==> src/rtl/nibble_serial_addsub_pkg.sv <==
// Shared definitions for the nibble-serial adder/subtractor: FSM encoding,
// nibble size and the nibble-index counter width.
package nibble_serial_addsub_pkg;

   typedef enum logic [1:0] {
      IDLE = 2'd0,
      BUSY = 2'd1,
      DONE = 2'd2
   } state_t;

   localparam int NIBBLE = 4;

   // Width of a counter addressing every nibble of a width-bit operand.
   function automatic int idx_width(input int width);
      return $clog2(width / NIBBLE);
   endfunction

endpackage

==> src/rtl/nibble_serial_addsub_adder.sv <==
// 4-bit carry-lookahead adder shared across all nibbles. cin_msb is the carry
// into bit 3, used to derive signed overflow on the most significant nibble.
module fourBitAdder (
   input  logic [3:0] a,
   input  logic [3:0] b,
   input  logic       cin,
   output logic [3:0] sum,
   output logic       cout,
   output logic       cin_msb
);

   logic [3:0] g;
   logic [3:0] p;
   logic [4:0] c;

   assign g = a & b;
   assign p = a ^ b;

   // Every carry is a flat sum-of-products of generate/propagate terms.
   assign c[0] = cin;
   assign c[1] = g[0] | (p[0] & c[0]);
   assign c[2] = g[1] | (p[1] & g[0]) | (p[1] & p[0] & c[0]);
   assign c[3] = g[2] | (p[2] & g[1]) | (p[2] & p[1] & g[0])
               | (p[2] & p[1] & p[0] & c[0]);
   assign c[4] = g[3] | (p[3] & g[2]) | (p[3] & p[2] & g[1])
               | (p[3] & p[2] & p[1] & g[0])
               | (p[3] & p[2] & p[1] & p[0] & c[0]);

   assign sum     = p ^ c[3:0];
   assign cout    = c[4];
   assign cin_msb = c[3];

endmodule

==> src/rtl/nibble_serial_addsub.sv <==
// WIDTH-bit add/subtract computed one nibble per clock through a single 4-bit
// CLA, LSB nibble first, with valid/ready handshakes and C/V/Z/N flags.
module nibble_serial_addsub
   import nibble_serial_addsub_pkg::*;
#(
   parameter int WIDTH = 32
) (
   input  logic             clk,
   input  logic             rst,
   input  logic             in_valid,
   output logic             in_ready,
   input  logic [WIDTH-1:0] a,
   input  logic [WIDTH-1:0] b,
   input  logic             sub,
   output logic             out_valid,
   input  logic             out_ready,
   output logic [WIDTH-1:0] result,
   output logic             cout,
   output logic             ovf,
   output logic             zero,
   output logic             neg
);

   localparam int            NNIB = WIDTH / NIBBLE;
   localparam int            CW   = idx_width(WIDTH);
   localparam logic [CW-1:0] LAST = CW'(NNIB - 1);

   state_t           state_q;
   logic [CW-1:0]    idx_q;
   logic [WIDTH-1:0] a_q;
   logic [WIDTH-1:0] b_q;
   logic             carry_q;
   logic [WIDTH-1:0] result_q;
   logic [WIDTH-1:0] result_d;
   logic             cout_q;
   logic             ovf_q;
   logic             in_ready_q;
   logic             out_valid_q;

   logic [NIBBLE-1:0] a_nibs [NNIB];
   logic [NIBBLE-1:0] b_nibs [NNIB];
   logic [NIBBLE-1:0] nib_sum;
   logic              nib_cout;
   logic              nib_cin_msb;

   // Split operands into nibble arrays and merge the new sum into its slot.
   for (genvar gi = 0; gi < NNIB; gi++) begin : g_nib
      assign a_nibs[gi] = a_q[gi*NIBBLE +: NIBBLE];
      assign b_nibs[gi] = b_q[gi*NIBBLE +: NIBBLE];
      assign result_d[gi*NIBBLE +: NIBBLE] =
         (idx_q == CW'(gi)) ? nib_sum : result_q[gi*NIBBLE +: NIBBLE];
   end

   fourBitAdder u_adder (
      .a       (a_nibs[idx_q]),
      .b       (b_nibs[idx_q]),
      .cin     (carry_q),
      .sum     (nib_sum),
      .cout    (nib_cout),
      .cin_msb (nib_cin_msb)
   );

   always_ff @(posedge clk) begin
      if (rst) begin
         state_q     <= IDLE;
         idx_q       <= '0;
         a_q         <= '0;
         b_q         <= '0;
         carry_q     <= 1'b0;
         result_q    <= '0;
         cout_q      <= 1'b0;
         ovf_q       <= 1'b0;
         in_ready_q  <= 1'b1;
         out_valid_q <= 1'b0;
      end else begin
         case (state_q)
            IDLE: begin
               if (in_valid) begin
                  // Subtraction is A + ~B + 1: invert B once, seed the carry.
                  a_q        <= a;
                  b_q        <= sub ? ~b : b;
                  carry_q    <= sub;
                  idx_q      <= '0;
                  in_ready_q <= 1'b0;
                  state_q    <= BUSY;
               end
            end
            BUSY: begin
               result_q <= result_d;
               carry_q  <= nib_cout;
               idx_q    <= idx_q + 1'b1;
               if (idx_q == LAST) begin
                  ovf_q       <= nib_cout ^ nib_cin_msb;
                  cout_q      <= nib_cout;
                  idx_q       <= '0;
                  out_valid_q <= 1'b1;
                  state_q     <= DONE;
               end
            end
            DONE: begin
               if (out_ready) begin
                  out_valid_q <= 1'b0;
                  in_ready_q  <= 1'b1;
                  state_q     <= IDLE;
               end
            end
            default: begin
               out_valid_q <= 1'b0;
               in_ready_q  <= 1'b1;
               state_q     <= IDLE;
            end
         endcase
      end
   end

   assign in_ready  = in_ready_q;
   assign out_valid = out_valid_q;
   assign result    = result_q;
   assign cout      = cout_q;
   assign ovf       = ovf_q;
   assign zero      = (result_q == '0);
   assign neg       = result_q[WIDTH-1];

endmodule

==> config.mk <==
export PLATFORM = ihp-sg13g2
export DESIGN_NAME = nibble_serial_addsub
export DESIGN_NICKNAME = d
export VERILOG_FILES = /design/src/rtl/nibble_serial_addsub_pkg.sv /design/src/rtl/nibble_serial_addsub_adder.sv /design/src/rtl/nibble_serial_addsub.sv
export SDC_FILE = /design/constraint.sdc
export NUM_CORES = 1
export LEC_CHECK = 0
export ABC_AREA = 1
export BUFFER_PORTS_ARGS = -buffer_cell sg13g2_buf_2
export CAP_MARGIN = 15
export CORE_MARGIN = 22
export CORE_UTILIZATION = 35
export DETAILED_ROUTE_END_ITERATION = 8
export HOLD_SLACK_MARGIN = 0.03
export PLACE_DENSITY = 0.63
export SYNTH_ARGS = -nofsm -noshare
export SYNTH_HDL_FRONTEND = slang
export SYNTH_SLANG_ARGS = --single-unit
==> constraint.sdc <==
create_clock -name clk -period 1.5 [get_ports clk]
set_input_delay 0.45 -clock clk [delete_from_list [all_inputs] [get_ports clk]]
set_output_delay 0.45 -clock clk [all_outputs]
set_load 0.03 [all_outputs]
# [After elaboration in Yosys (flattened, before gate mapping)]
# Cells that the tools add are included.
[totals] out_inout_bits=38 wordCells=104 reg_bits=106
[op_classes] n_addsub=1 n_reduce_logical=17 magnitude_cmp=1 eq_ne=12 bitwise=34 n_mux=22
[op_table] operator="logical NOT 32 bit" count=1
[op_table] operator="2-to-1 mux 32 bit" count=1
[op_table] operator="inverter 32 bit" count=1
[op_table] operator="binary-select mux 4 bit (select 3 bit)" count=2
[op_table] operator="AND reduction 2 bit" count=10
[op_table] operator="bitwise AND 1 bit" count=16
[op_table] operator="2-to-1 mux 4 bit" count=4
[op_table] operator="== test 3 bit (second input constant)" count=4
[op_table] operator="OR 1 bit" count=10
[op_table] operator="AND reduction 3 bit" count=3
[op_table] operator="XOR 4 bit" count=2
[op_table] operator="== test 3 x 2 -> 1 bit (second input constant)" count=2
[op_table] operator="2-to-1 mux 2 bit" count=3
[op_table] operator="2-to-1 mux 3 bit" count=2
[op_table] operator="inequality test 2 bit (second input constant)" count=3
[op_table] operator="case mux 1 bit (3 select lines)" count=2
[op_table] operator="case mux 2 bit (3 select lines)" count=1
[op_table] operator="case mux 3 bit (2 select lines)" count=1
[op_table] operator="2-to-1 mux 1 bit" count=5
[op_table] operator="bitwise AND 4 bit" count=1
[op_table] operator="greater-or-equal comparator 4 bit (second input constant)" count=1
[op_table] operator="inverter 3 -> 4 bit" count=1
[op_table] operator="adder 3 x 1 -> 3 bit (second input constant)" count=1
[op_table] operator="== test 3 x 1 -> 1 bit (second input constant)" count=1
[op_table] operator="8 further kinds" count=9

# [Longest topological paths before layout]
# Gate-level depths: netlist of the first run.
[depth] word_depth=11 depth_mapped=17

# [Cells and area by module]
# Synthesis of the first run repeated with hierarchy kept, for this count alone.
[hier_totals] hier_cells=642 hier_area_um2=9866.3
[by_module_without_submodules] module="nibble_serial_addsub" instances=1 cells_each=618 area_each_um2=9630.4 seq_area_each_um2=5192.8
[by_module_without_submodules] module="fourBitAdder" instances=1 cells_each=24 area_each_um2=235.9 seq_area_each_um2=0.0

# [Worst setup path after synthesis of the first run]
# OpenSTA, ideal clock, no wires.
[synth_path] path_type="register -> register" from="register idx_q[1]" to="register result_q[11], in the netlist result[11]" stages_incl_launch_ff=15 path_slack_ps=1 required_ps=1366 setup_time_ps=134 period_less_slack_ps=1499 t_arrival_ps=1366 path_cell_list="dfrbpq_1 -> buf_16 -> nor2_2 -> buf_8 -> nand2_2 -> nor2b_1 -> nand2_2 -> nand2_2 -> nand2_1 -> a21oi_2 -> o21ai_1 -> nand2_2 -> nand2_2 -> xor2_1 -> a21oi_1"
[synth_between] elab_chain_cells=10 elab_cells_between_ends=20 classes_between="1 x eq/ne; 6 x mux; 12 x bitwise; 1 x reduce/logical"
[synth_rtl] item="from (decl)" line_no="nibble_serial_addsub.sv:29" text="logic [CW-1:0] idx_q;"
[synth_rtl] item="from (signal assigned)" line_no="nibble_serial_addsub.sv:91" text="idx_q <= idx_q + 1'b1;"
[synth_rtl] item="inverter 3 -> 4 bit (implied by the code)" line_no="nibble_serial_addsub.sv:55, nibble_serial_addsub.sv:56"
[synth_rtl] item="binary-select mux 4 bit (select 3 bit) (on tied branches)" line_no="nibble_serial_addsub.sv:55, nibble_serial_addsub.sv:56"
[synth_rtl] item="2-to-1 mux 4 bit (on tied branches) (2 in a row)" line_no="nibble_serial_addsub.sv:55, nibble_serial_addsub.sv:56"
[synth_rtl] item="XOR 4 bit or bitwise AND 4 bit (tied branches)" line_no="nibble_serial_addsub_adder.sv:17, nibble_serial_addsub_adder.sv:16"
[synth_rtl] item="bitwise AND 1 bit (on tied branches)" line_no="nibble_serial_addsub_adder.sv:23, nibble_serial_addsub_adder.sv:24"
[synth_rtl] item="OR 1 bit (tied with other cells)" line_no="nibble_serial_addsub_adder.sv:23" text="assign c[3] = g[2] | (p[2] & g[1]) | (p[2] & p[1] & g[0])"
[synth_rtl] item="OR 1 bit or bitwise AND 1 bit (tied branches)" line_no="nibble_serial_addsub_adder.sv:23, nibble_serial_addsub_adder.sv:24"
[synth_rtl] item="OR 1 bit" line_no="nibble_serial_addsub_adder.sv:24" text="| (p[2] & p[1] & p[0] & c[0]);"
[synth_rtl] item="XOR 4 bit" line_no="nibble_serial_addsub_adder.sv:29" text="assign sum = p ^ c[3:0];"
[synth_rtl] item="to (signal assigned)" line_no="nibble_serial_addsub.sv:89" text="result_q <= result_d;"
[synth_rtl] item="to (decl)" line_no="nibble_serial_addsub.sv:33" text="logic [WIDTH-1:0] result_q;"
# Several ways; a longest one is shown, not always the timed one. The select of a mux whose other input is x is not followed.
# A chain may end at the register's enable or synchronous reset.

# [Worst setup path in the final report of the first run]
[layout_path] from="register idx_q[1]" to="register carry_q"
[layout_between] elab_chain_cells=11 elab_cells_between_ends=21 classes_between="7 x mux; 14 x bitwise"
[layout_rtl] item="inverter 3 -> 4 bit (implied by the code) (*)" line_no="nibble_serial_addsub.sv:55, nibble_serial_addsub.sv:56"
[layout_rtl] item="binary-select mux 4 bit (select 3 bit) (on tied branches)" line_no="nibble_serial_addsub.sv:55, nibble_serial_addsub.sv:56"
[layout_rtl] item="2-to-1 mux 4 bit (on tied branches) (2 in a row)" line_no="nibble_serial_addsub.sv:55, nibble_serial_addsub.sv:56"
[layout_rtl] item="XOR 4 bit or bitwise AND 4 bit (tied branches)" line_no="nibble_serial_addsub_adder.sv:17, nibble_serial_addsub_adder.sv:16"
[layout_rtl] item="bitwise AND 1 bit (on tied branches)" line_no="nibble_serial_addsub_adder.sv:25, nibble_serial_addsub_adder.sv:26, nibble_serial_addsub_adder.sv:27"
[layout_rtl] item="OR 1 bit (tied with other cells) (2 in a row)" line_no="nibble_serial_addsub_adder.sv:25" text="assign c[4] = g[3] | (p[3] & g[2]) | (p[3] & p[2] & g[1])"
[layout_rtl] item="OR 1 bit or bitwise AND 1 bit (tied branches)" line_no="nibble_serial_addsub_adder.sv:26, nibble_serial_addsub_adder.sv:27"
[layout_rtl] item="OR 1 bit (*)" line_no="nibble_serial_addsub_adder.sv:27" text="| (p[3] & p[2] & p[1] & p[0] & c[0]);"
[layout_rtl] item="case mux 1 bit (2 select lines) (*)" line_no="nibble_serial_addsub.sv:76" text="case (state_q)"
[layout_rtl] item="to (signal assigned)" line_no="nibble_serial_addsub.sv:82" text="carry_q <= sub;"
[layout_rtl] item="to (signal assigned)" line_no="nibble_serial_addsub.sv:90" text="carry_q <= nib_cout;"
[layout_rtl] item="to (decl)" line_no="nibble_serial_addsub.sv:32" text="logic carry_q;"
# Mark *: on every way between the ends. The rest lies on a longest branch, timed or not. The select of a mux whose other input is x is not followed.

==> metrics.txt, run 1 <==
via/cell ratio 5.31; Peak supply drop ~11 mV; area of the multi-input gates 3960 um2; Worst-Skew Late Latency 0.30 ns; CP Class flop to flop; hold crit path type flop to flop; Metal2 Usage GRT 16.4%; worst clock skew between 0.007 and 0.008 ns; non-filler instance count after layout about 900; initial antenna violation count 0; yosys warns 1; drt total wl between 20000 and 25000 um; Synth Cell Area ~10000 um2; die height ~210 um; Cell Count Post-Placement 888; fill count 1713; Worst setup EP type flop; 1st-pass router iterations 4; Critical Path RT around 1.7 ns; arrival time at the worst endpoint approximately 1.7 ns; area of the die around 45000 um2; flops & latches, synth approximately 110; synth unique cells 28; Initial Util 35.3%; Core Rows 44; setup violators final 18; Area after DPL ~12000 um2; most common cell after layout, fill and taps aside buf_2; Leakage Power approximately 980 nW; CTS sink cnt around 110; commonest non-fill, non-tap cells in the layout 119 x buf_2, 110 x o21ai_1, 106 x tiehi; hold buffer count at CTS 0; Final Hold Fails 0; CTS buffer count 17; Metal4 usage less than 1%; post-place setup slack -0.118 ns; pin count of the biggest net entering global routing 17; layout cell share with drive strength beyond 1 between 20% and 30%; Register Area about 5200 um2; global routing's busiest layer Metal2; failing checks max-fanout violations, negative setup slack; worst-path fanout max 6; final instance area 13200 um2; well-tap cell count 0; global-route wire length before repair 33300 um; Tot GR Track Use between 6 and 7%; Tmin final between 1.5 and 2 ns; Die X about 210 um; drt wl/cell roughly 24 um; Area growth, synth to finish 34.1%; Fmax 639 MHz; Maximum Capacitance Violations 0; vias in the first global route about 5100; GRT overflow 0; GR Util Metal3 roughly a tenth; H-tree depth 4; Routed Antenna Nets 0; Mapped Avg Cell Area ~16 um2; worst-margin pin slew slightly above 0.4 ns; # IOs roughly 110; CTS tree built; RSZ-0062 raised after global routing true; drt first-iter violations about 180; worst-case clock buffer depth 2; max-fanout violation count 1; period utilization 104%; Max Slew Vio Count 0; Pwr Total between 7 and 8 mW; Worst-path clk slew roughly 0.030 ns; Vias 4923; PD cells approximately 560 nW/um2; residual DRC count 0; Root Buffer buf_8; port bufs ~110; Final Util between 40% and 50%; placer's final routability congestion estimate 0.537; Mapped Cells 620; critical path launch point type flop; Core Area 27800 um2; outcome finished with violations; Max-slew headroom around 84%; Post-DP HPWL around 18000 um; ant diodes 0; Layout Nets around 990; register area share after synthesis between 50% and 60%; final setup margin -0.0645 ns
power breakdown:
part / switching [mW] / total, mW / internal (mW)
Sequential: 0.0614 / 4.09 / 4.03
Clock: 0.819 / 2.43 / 1.61
Combinational: 0.485 / 0.820 / 0.334
Total: 1.37 / 7.34 / 5.98
area by class of cell:
| cell class | instances | share of cell area (%) |
|---|---|---|
| clock inverter | 6 | 0.248 |
| tie | 106 | 5.84 |
| timing repair buffer | 217 | 15.1 |
| inverter | 81 | 3.49 |
| sequential | 106 | 39.6 |
| clock buffer | 17 | 5.69 |
| multi-input combinational | 394 | 30.1 |
critical path, cell delays in order, from the launching register on:
cell	delay [ns]
dfrbpq_2	0.23
nand2_2	0.13
buf_8	0.11
o21ai_1	0.15
nand2b_1	0.12
nand2_2	0.05
nand2_2	0.04
nand2_2	0.05
o21ai_1	0.12
nand2_2	0.08
buf_1	0.08
nand3_1	0.05
nand2_1	0.08
nand2_1	0.04
nand2_1	0.06
a21oi_2	0.06
metrics by stage:
stage	hold WS, ns	setup TNS [ns]
after floorplan	0.266	0
after global placement	0.278	-1.38
after detailed placement	0.282	-1.64
after CTS	0.291	-0.142
after global routing	0.305	-3.59
final	0.288	-0.647
kinds of logic (layout without fill, tap and decap cells):
| group | Yosys count | count (layout) | share of synthesized area (%) |
|---|---|---|---|
| other | 1 | 106 | 0.0739 |
| AOI/OAI and AO/OA | 236 | 236 | 22.2 |
| xor gates and xnor gates | 37 | 37 | 5.47 |
| buffers and inverters | 119 | 321 | 8.80 |
| DFF | 106 | 106 | 52.9 |
| and+or+nand+nor | 121 | 121 | 10.5 |
flip-flops by register name, indices dropped and copies added (netlist names):
signal	cells
cout	1
state_q	2
a_q	32
ovf	1
carry_q	1
in_ready	1
idx_q	3
b_q	32
out_valid	1
result	32
timing repair:
| item | CTS | global route |
|---|---|---|
| gates cloned | 0 | 0 |
| setup endpoints to repair | 20 | 27 |
| hold endpoints to repair | 0 | 0 |
| setup buffers | 6 | 10 |
| pin swaps | 8 | 21 |
| gates resized for setup | 16 | 33 |
path summary, 6_finish.rpt:
path | start | endpoint | slack [ns] | cells after the start
setup reg to reg | idx_q[1] | carry_q | -0.06 | 15
hold reg to reg | b_q[6] | b_q[6] | 0.29 | 2
hold / removal | b_q[6] | b_q[6] | 0.29 | 2
setup / recovery | idx_q[1] | carry_q | -0.06 | 15
cell usage after synthesis:
cell type,n,area (um2)
a21oi_1,112,1020
o21ai_1,110,998
dfrbpq_1,106,5190
inv_1,76,414
nor2_1,36,261
xor2_1,33,479
buf_1,31,225
nand2_1,31,225
nand2_2,14,152
nand3_1,11,99.8
a22oi_1,9,97.6
nor4_1,9,98.0
nor3_1,6,54.4
nand2b_1,5,45.4
a221oi_1,4,58.1
inv_2,4,29.0
xnor2_1,4,58.1
buf_8,3,70.8
nor2_2,3,32.7
nor2b_1,3,27.2
buf_16,2,90.7
nand4_1,2,21.8
a21oi_2,1,14.5
buf_2,1,9.07
buf_4,1,14.5
inv_4,1,10.9
nor3_2,1,16.3
tiehi,1,7.26
per-layer routing:
metal	wire, um	part of all wire [%]
Metal4	636	2.9
Metal3	9880	45
Metal2	11600	52
Metal5	6	0.027
Power figures use the tool's default switching activity.
==> run 2, diff against run 1 <==
--- a/config.mk
+++ b/config.mk
@@ -13,6 +13,8 @@
 export DETAILED_ROUTE_END_ITERATION = 8
 export HOLD_SLACK_MARGIN = 0.03
 export PLACE_DENSITY = 0.63
+export REMOVE_ABC_BUFFERS = 1
+export SKIP_CTS_REPAIR_TIMING = 1
 export SYNTH_ARGS = -nofsm -noshare
 export SYNTH_HDL_FRONTEND = slang
 export SYNTH_SLANG_ARGS = --single-unit
==> run 2 against run 1 <==
Effect of this change:
- the flow still finishes with violations (max-fanout violations, negative setup slack)
- count of clock-buffer cells in the layout is the same
- combinational power grew 4.8%
- sequential cell count is the same
- sequential power is essentially flat
- non-clock buffer count grew 5
- hold slack is essentially flat
- maximum frequency shrank 1.8%
- clock skew grew 0.0023 ns
- critical path depth is the same
- cell count grew 0.54%
- sequential share of layout area shrank 0.51 points
- critical path type unchanged
- largest cell class unchanged
- largest power group unchanged
- highest routed layer is now Metal4
==> metrics.txt, run 2 (synthesis results as in run 1) <==
worst-margin pin slew 0.400 ns (was 0.403 ns); Post-DP HPWL 17500 um (was 17800 um); failing checks max-fanout violations, negative setup slack (unchanged); global-route wire length before repair 33100 um (was 33300 um); Root Buffer buf_8 (unchanged); Peak supply drop 4.08 mV (was 11.0 mV); Initial Util 35.3% (unchanged); arrival time at the worst endpoint 1.75 ns (was 1.74 ns); CTS tree built (unchanged); CTS buffer count 17 (unchanged); Max Slew Vio Count 0 (unchanged); Hold Worst Slack 0.289 ns (was 0.288 ns); most common cell after layout, fill and taps aside buf_2 (unchanged); ant diodes 0 (unchanged); Leakage Power 978 nW (was 977 nW); residual DRC count 0 (unchanged); Routed Antenna Nets 0 (unchanged); well-tap cell count 0 (unchanged); Tot GR Track Use 6.46% (was 6.62%); 1st-pass router iterations 4 (unchanged); drt wl/cell 23.3 um (was 23.8 um); Worst-Skew Late Latency 0.30 ns (about the same); worst-case clock buffer depth 2 (unchanged); worst-path fanout max 8 (was 6); port bufs 106 (unchanged); vias in the first global route 5158 (was 5091); critical path launch point type flop (unchanged); Worst setup EP type flop (unchanged); Vias 4803 (was 4923); Final Hold Fails 0 (unchanged); setup violators final 19 (was 18); drt first-iter violations 145 (was 178); max incr delay on CP 0.23 ns (about the same); hold crit path type flop to flop (unchanged); layout cell share with drive strength beyond 1 24.1% (was 23.3%); RSZ-0062 raised after global routing true (unchanged); final instance area 13300 um2 (was 13200 um2); Critical Path Slowest Stage Cell dfrbpq_2 (unchanged); CTS sink cnt 106 (unchanged); Core Rows 44 (unchanged); # IOs 107 (unchanged); Maximum Capacitance Violations 0 (unchanged); pin count of the biggest net entering global routing 17 (unchanged); placer's final routability congestion estimate 0.544 (was 0.537); r2r endpoint result[27] (was carry_q); CP Class flop to flop (unchanged); worst path cell trace buf_1 -> nand2_2 -> buf_8 -> nor2_1 -> nor3_2 -> nand2_1 -> nor2b_1 -> nand2_2 -> buf_1 -> o21ai_1 -> nand2_2 -> nand2_2 -> xor2_1 -> buf_8 -> a21oi_2 (was nand2_2 -> buf_8 -> o21ai_1 -> nand2b_1 -> nand2_2 -> nand2_2 -> nand2_2 -> o21ai_1 -> nand2_2 -> buf_1 -> nand3_1 -> nand2_1 -> nand2_1 -> nand2_1 -> a21oi_2); Die X 212 um (unchanged); CP top delay family simple AND/OR/NAND/NOR gates (unchanged); Fmax 628 MHz (was 639 MHz); H-tree depth 4 (unchanged); Critical R2R Launch idx_q[0] (was idx_q[1]); Area growth, synth to finish 35.6% (was 34.1%); crit-path most repeated cell nand2_2 (unchanged); Tmin final 1.59 ns (was 1.56 ns); die height 212 um (unchanged); PD cells 555 nW/um2 (was 558 nW/um2); Final Util 47.9% (was 47.4%); CP bufs+invs 4 (was 2); Worst-path clk slew 0.03 ns (about the same); Hold Path Cell Cnt 2 (unchanged); initial antenna violation count 0 (unchanged); r2r worst-path depth 15 (unchanged); worst clock skew 0.00936 ns (was 0.00708 ns); GRT overflow 0 (unchanged); outcome finished with violations (unchanged); Critical Path RT 1.66 ns (was 1.68 ns); Area after DPL 12200 um2 (was 12000 um2); drt total wl 21800 um (was 22100 um); min-delay src b_q[24] (was b_q[6]); Max-slew headroom 84.1% (was 83.9%); commonest non-fill, non-tap cells in the layout 121 x buf_2, 110 x o21ai_1, 106 x tiehi (was 119 x buf_2, 110 x o21ai_1, 106 x tiehi); period utilization 106% (was 104%); Core Area 27800 um2 (unchanged); via/cell ratio 5.15 (was 5.31); Hold EP b_q[24] (was b_q[6]); max-fanout violation count 1 (unchanged); r2r setup slk -0.09 ns (was -0.06 ns); final setup margin -0.0929 ns (was -0.0645 ns); Layout Nets 997 (was 992); area of the die 44700 um2 (unchanged)
==> run 2: changes by cell type in the layout (fill, tap and decap cells not counted), moves of 3 or more <==
cell / before / now
nor2_1: 35 / 31
buf_8: 11 / 17
nor2_2: 4 / 8
dfrbpq_2: 12 / 8
dfrbpq_1: 94 / 98
buf_1: 84 / 81
==> run 2: metal layers <==
| layer | routed length [um] | part of all wire (%) | GRT usage, % |
|---|---|---|---|
| Metal2 | 11500 | 53 | 15.2 |
| Metal3 | 10100 | 46 | 11.1 |
| Metal4 | 194 | 0.89 | 0 |
| Metal5 | 0 | 0 | 0 |
==> run 2: power by group <==
part,switching [mW],total (mW),internal (mW)
clock network,0.824,2.43,1.61
logic,0.489,0.859,0.370
registers,0.0601,4.09,4.03
==> run 2: worst max-delay path by stage <==
stage / slack [ns] / depth (start not counted) / start / end
floorplan: -1.21 / 3 / in_valid / a_q[0]
global placement: -0.11 / 16 / idx_q[0] / result[7]
detailed placement: -0.12 / 16 / idx_q[0] / result[11]
CTS: -0.12 / 16 / idx_q[0] / result[11]
global route: -0.24 / 16 / idx_q[0] / result[27]
finish: -0.09 / 15 / idx_q[0] / result[27]
==> run 2: worst register-to-register path, stage by stage (launching register included) <==
cell	delay, ns
dfrbpq_2	0.23
buf_1	0.10
nand2_2	0.08
buf_8	0.10
nor2_1	0.07
nor3_2	0.05
nand2_1	0.05
nor2b_1	0.12
nand2_2	0.07
buf_1	0.07
o21ai_1	0.06
nand2_2	0.09
nand2_2	0.04
xor2_1	0.13
buf_8	0.12
a21oi_2	0.06
==> run 2: layout make-up <==
| type | instances | area, um2 |
|---|---|---|
| clock buffers | 17 | 749 |
| multi-input cells | 394 | 3980 |
| repair buffers | 222 | 2120 |
| flip-flops and latches | 106 | 5210 |
| inverters | 81 | 457 |
| tie cells | 106 | 769 |
| fillers | 1676 | 14500 |
| clock inverters | 6 | 32.7 |
==> run 2: per-stage QoR <==
step                setup TNS (ns)  std cells  worst slack [ns]  total power, mW
finish                       -1.10        932           -0.0929             7.39
global route                 -3.73        932            -0.236             7.64
CTS                          -1.85        926            -0.122             7.38
detailed placement           -1.76        903            -0.119             4.92
global placement             -1.72        902            -0.114             4.91
floorplan                   -85.31        687             -1.21             4.53
==> run 3, diff against run 2 <==
--- a/config.mk
+++ b/config.mk
@@ -9,12 +9,13 @@
 export BUFFER_PORTS_ARGS = -buffer_cell sg13g2_buf_2
 export CAP_MARGIN = 15
 export CORE_MARGIN = 22
-export CORE_UTILIZATION = 35
+export CORE_UTILIZATION = 51
 export DETAILED_ROUTE_END_ITERATION = 8
 export HOLD_SLACK_MARGIN = 0.03
-export PLACE_DENSITY = 0.63
+export PLACE_DENSITY = 0.77
 export REMOVE_ABC_BUFFERS = 1
 export SKIP_CTS_REPAIR_TIMING = 1
 export SYNTH_ARGS = -nofsm -noshare
 export SYNTH_HDL_FRONTEND = slang
 export SYNTH_SLANG_ARGS = --single-unit
+export TNS_END_PERCENT = 100
==> run 3 against run 2 <==
Effect of this change:
- the run still ends with max-fanout violations, negative setup slack unresolved
- routed wire length down 4.3%
- count of clock-buffer cells in the layout did not move
- combinational power is 3.6% lower
- cell count down 1.1%
==> metrics.txt, run 3 (synthesis results as in run 1) <==
Core Rows 36 (was 44); Critical R2R Launch idx_q[0] (unchanged); pin count of the biggest net entering global routing 17 (unchanged); 1st-pass router iterations 4 (unchanged); via/cell ratio 5.31 (was 5.15); CP Class flop to flop (unchanged); CTS sink cnt 106 (unchanged); port bufs 106 (unchanged); ant diodes 0 (unchanged); min-delay src rst (was b_q[24]); well-tap cell count 0 (unchanged); H-tree depth 4 (unchanged); Area after DPL 12000 um2 (was 12200 um2); failing checks max-fanout violations, negative setup slack (unchanged); drt first-iter violations 256 (was 145); Worst-path clk slew 0.04 ns (was 0.03 ns); worst-case clock buffer depth 2 (unchanged); Maximum Capacitance Violations 0 (unchanged); Max Slew Vio Count 0 (unchanged); placer's final routability congestion estimate 0.555 (was 0.544); setup tns final -0.882 ns (was -1.10 ns); drt wl/cell 22.6 um (was 23.3 um); Core Area 18800 um2 (was 27800 um2); PD cells 504 nW/um2 (was 555 nW/um2); # IOs 107 (unchanged); GRT overflow 0 (unchanged); Routed Metal2 length 11400 um (was 11500 um); Worst-Skew Late Latency 0.35 ns (was 0.30 ns); Fmax 636 MHz (was 628 MHz); last element of the critical path result[7] (was result[27]); Top Layer Used Metal4 (unchanged); final instance area 12700 um2 (was 13300 um2); period utilization 105% (was 106%); Peak supply drop 8.94 mV (was 4.08 mV); CP Launch Point idx_q[0] (unchanged); hold crit path type primary input to flop (was flop to flop); layout cell share with drive strength beyond 1 22.6% (was 24.1%); Metal3 routed WL 8910 um (was 10100 um); Tot GR Track Use 8.48% (was 6.46%); arrival time at the worst endpoint 1.79 ns (was 1.75 ns); r2r setup slk -0.07 ns (was -0.09 ns); setup violators final 19 (unchanged); DR WL Metal4 547 um (was 194 um); Final Hold Fails 0 (unchanged); worst-path fanout max 8 (unchanged); CTS buffer count 17 (unchanged); Critical Path RT 1.72 ns (was 1.66 ns); die height 183 um (was 212 um); CTS tree built (unchanged); Post-DP HPWL 16900 um (was 17500 um); Initial Util 52.2% (was 35.3%); Layout Nets 987 (was 997); residual DRC count 0 (unchanged); Max-slew headroom 91.0% (was 84.1%); vias in the first global route 5185 (was 5158); initial antenna violation count 0 (unchanged); outcome finished with violations (unchanged); RSZ-0062 raised after global routing true (unchanged); commonest non-fill, non-tap cells in the layout 120 x buf_2, 110 x o21ai_1, 107 x a21oi_1 (was 121 x buf_2, 110 x o21ai_1, 106 x tiehi); Routed Antenna Nets 0 (unchanged); Leakage Power 451 nW (was 978 nW); Worst setup EP type flop (unchanged); worst-margin pin slew 0.225 ns (was 0.400 ns); worst clock skew 0.0147 ns (was 0.00936 ns); most common cell after layout, fill and taps aside buf_2 (unchanged); fill count 949 (was 1676); Die X 183 um (was 212 um); r2r endpoint result[7] (was result[27]); critical path launch point type flop (unchanged); global-route wire length before repair 32500 um (was 33100 um); Vias 4898 (was 4803); r2r worst-path depth 13 (was 15); Area growth, synth to finish 29.6% (was 35.6%); area of the die 33400 um2 (was 44700 um2); drt total wl 20800 um (was 21800 um); Root Buffer buf_4 (was buf_8); Tmin final 1.57 ns (was 1.59 ns); final setup margin -0.0714 ns (was -0.0929 ns); max-fanout violation count 1 (unchanged)
-- run 3: cell types whose count changed in the layout (fill, tap and decap cells not counted), sizes merged --
cell and delta:
buf -10
-- run 3: routing by layer --
metal   GRT usage (%)  vias to the layer above
Metal1              -                     2652
Metal2           21.7                     2153
Metal3           13.2                       93
Metal4         0.0542                        0
Metal5              0                        -
-- run 3: final cells by class --
type	count	area (um2)	area share [%]
clock buffers	17	392	3.08
clock inverters	6	32.7	0.257
inverters	81	461	3.62
multi-input cells	394	3940	31.0
flip-flops and latches	106	5200	40.9
tie cells	106	769	6.05
repair buffers	212	1930	15.1
-- run 3: how the worst min path moves through the flow --
stage / to / slack (ns) / cells after the start
6_report: carry_q / 0.27 / 2
5_1_grt: carry_q / 0.23 / 2
4_1_cts: carry_q / 0.27 / 2
3_5_place_dp: a_q[11] / 0.28 / 2
3_3_place_gp: b_q[22] / 0.28 / 2
2_1_floorplan: a_q[8] / 0.27 / 2
-- run 3: through the flow --
stage | instances | power [mW] | hold slack (ns) | util (%) | setup WS (ns)
after floorplan | 687 | 4.53 | 0.267 | - | -1.21
after global placement | 890 | 4.88 | 0.277 | 63.9 | -0.0624
after detailed placement | 890 | 4.91 | 0.279 | 63.9 | -0.119
after CTS | 913 | 6.40 | 0.268 | 66.1 | -0.135
after global routing | 922 | 6.62 | 0.235 | 67.7 | -0.202
final | 922 | 6.41 | 0.272 | 67.7 | -0.0714
-- run 3: power by group --
part	switching [mW]	internal (mW)	total, mW
Clock	0.680	0.819	1.50
Sequential	0.0568	4.02	4.08
Combinational	0.478	0.350	0.828
-- run 3: worst max-delay path: stages, from the launching register on --
cell	delay, ns
dfrbpq_2	0.22
buf_8	0.09
nand2_2	0.14
o21ai_1	0.16
nand2b_1	0.11
nand2_2	0.05
nand2_2	0.03
nand2_2	0.05
o21ai_1	0.15
nand2_2	0.10
nand2_2	0.04
xor2_1	0.14
buf_8	0.11
a21oi_1	0.06
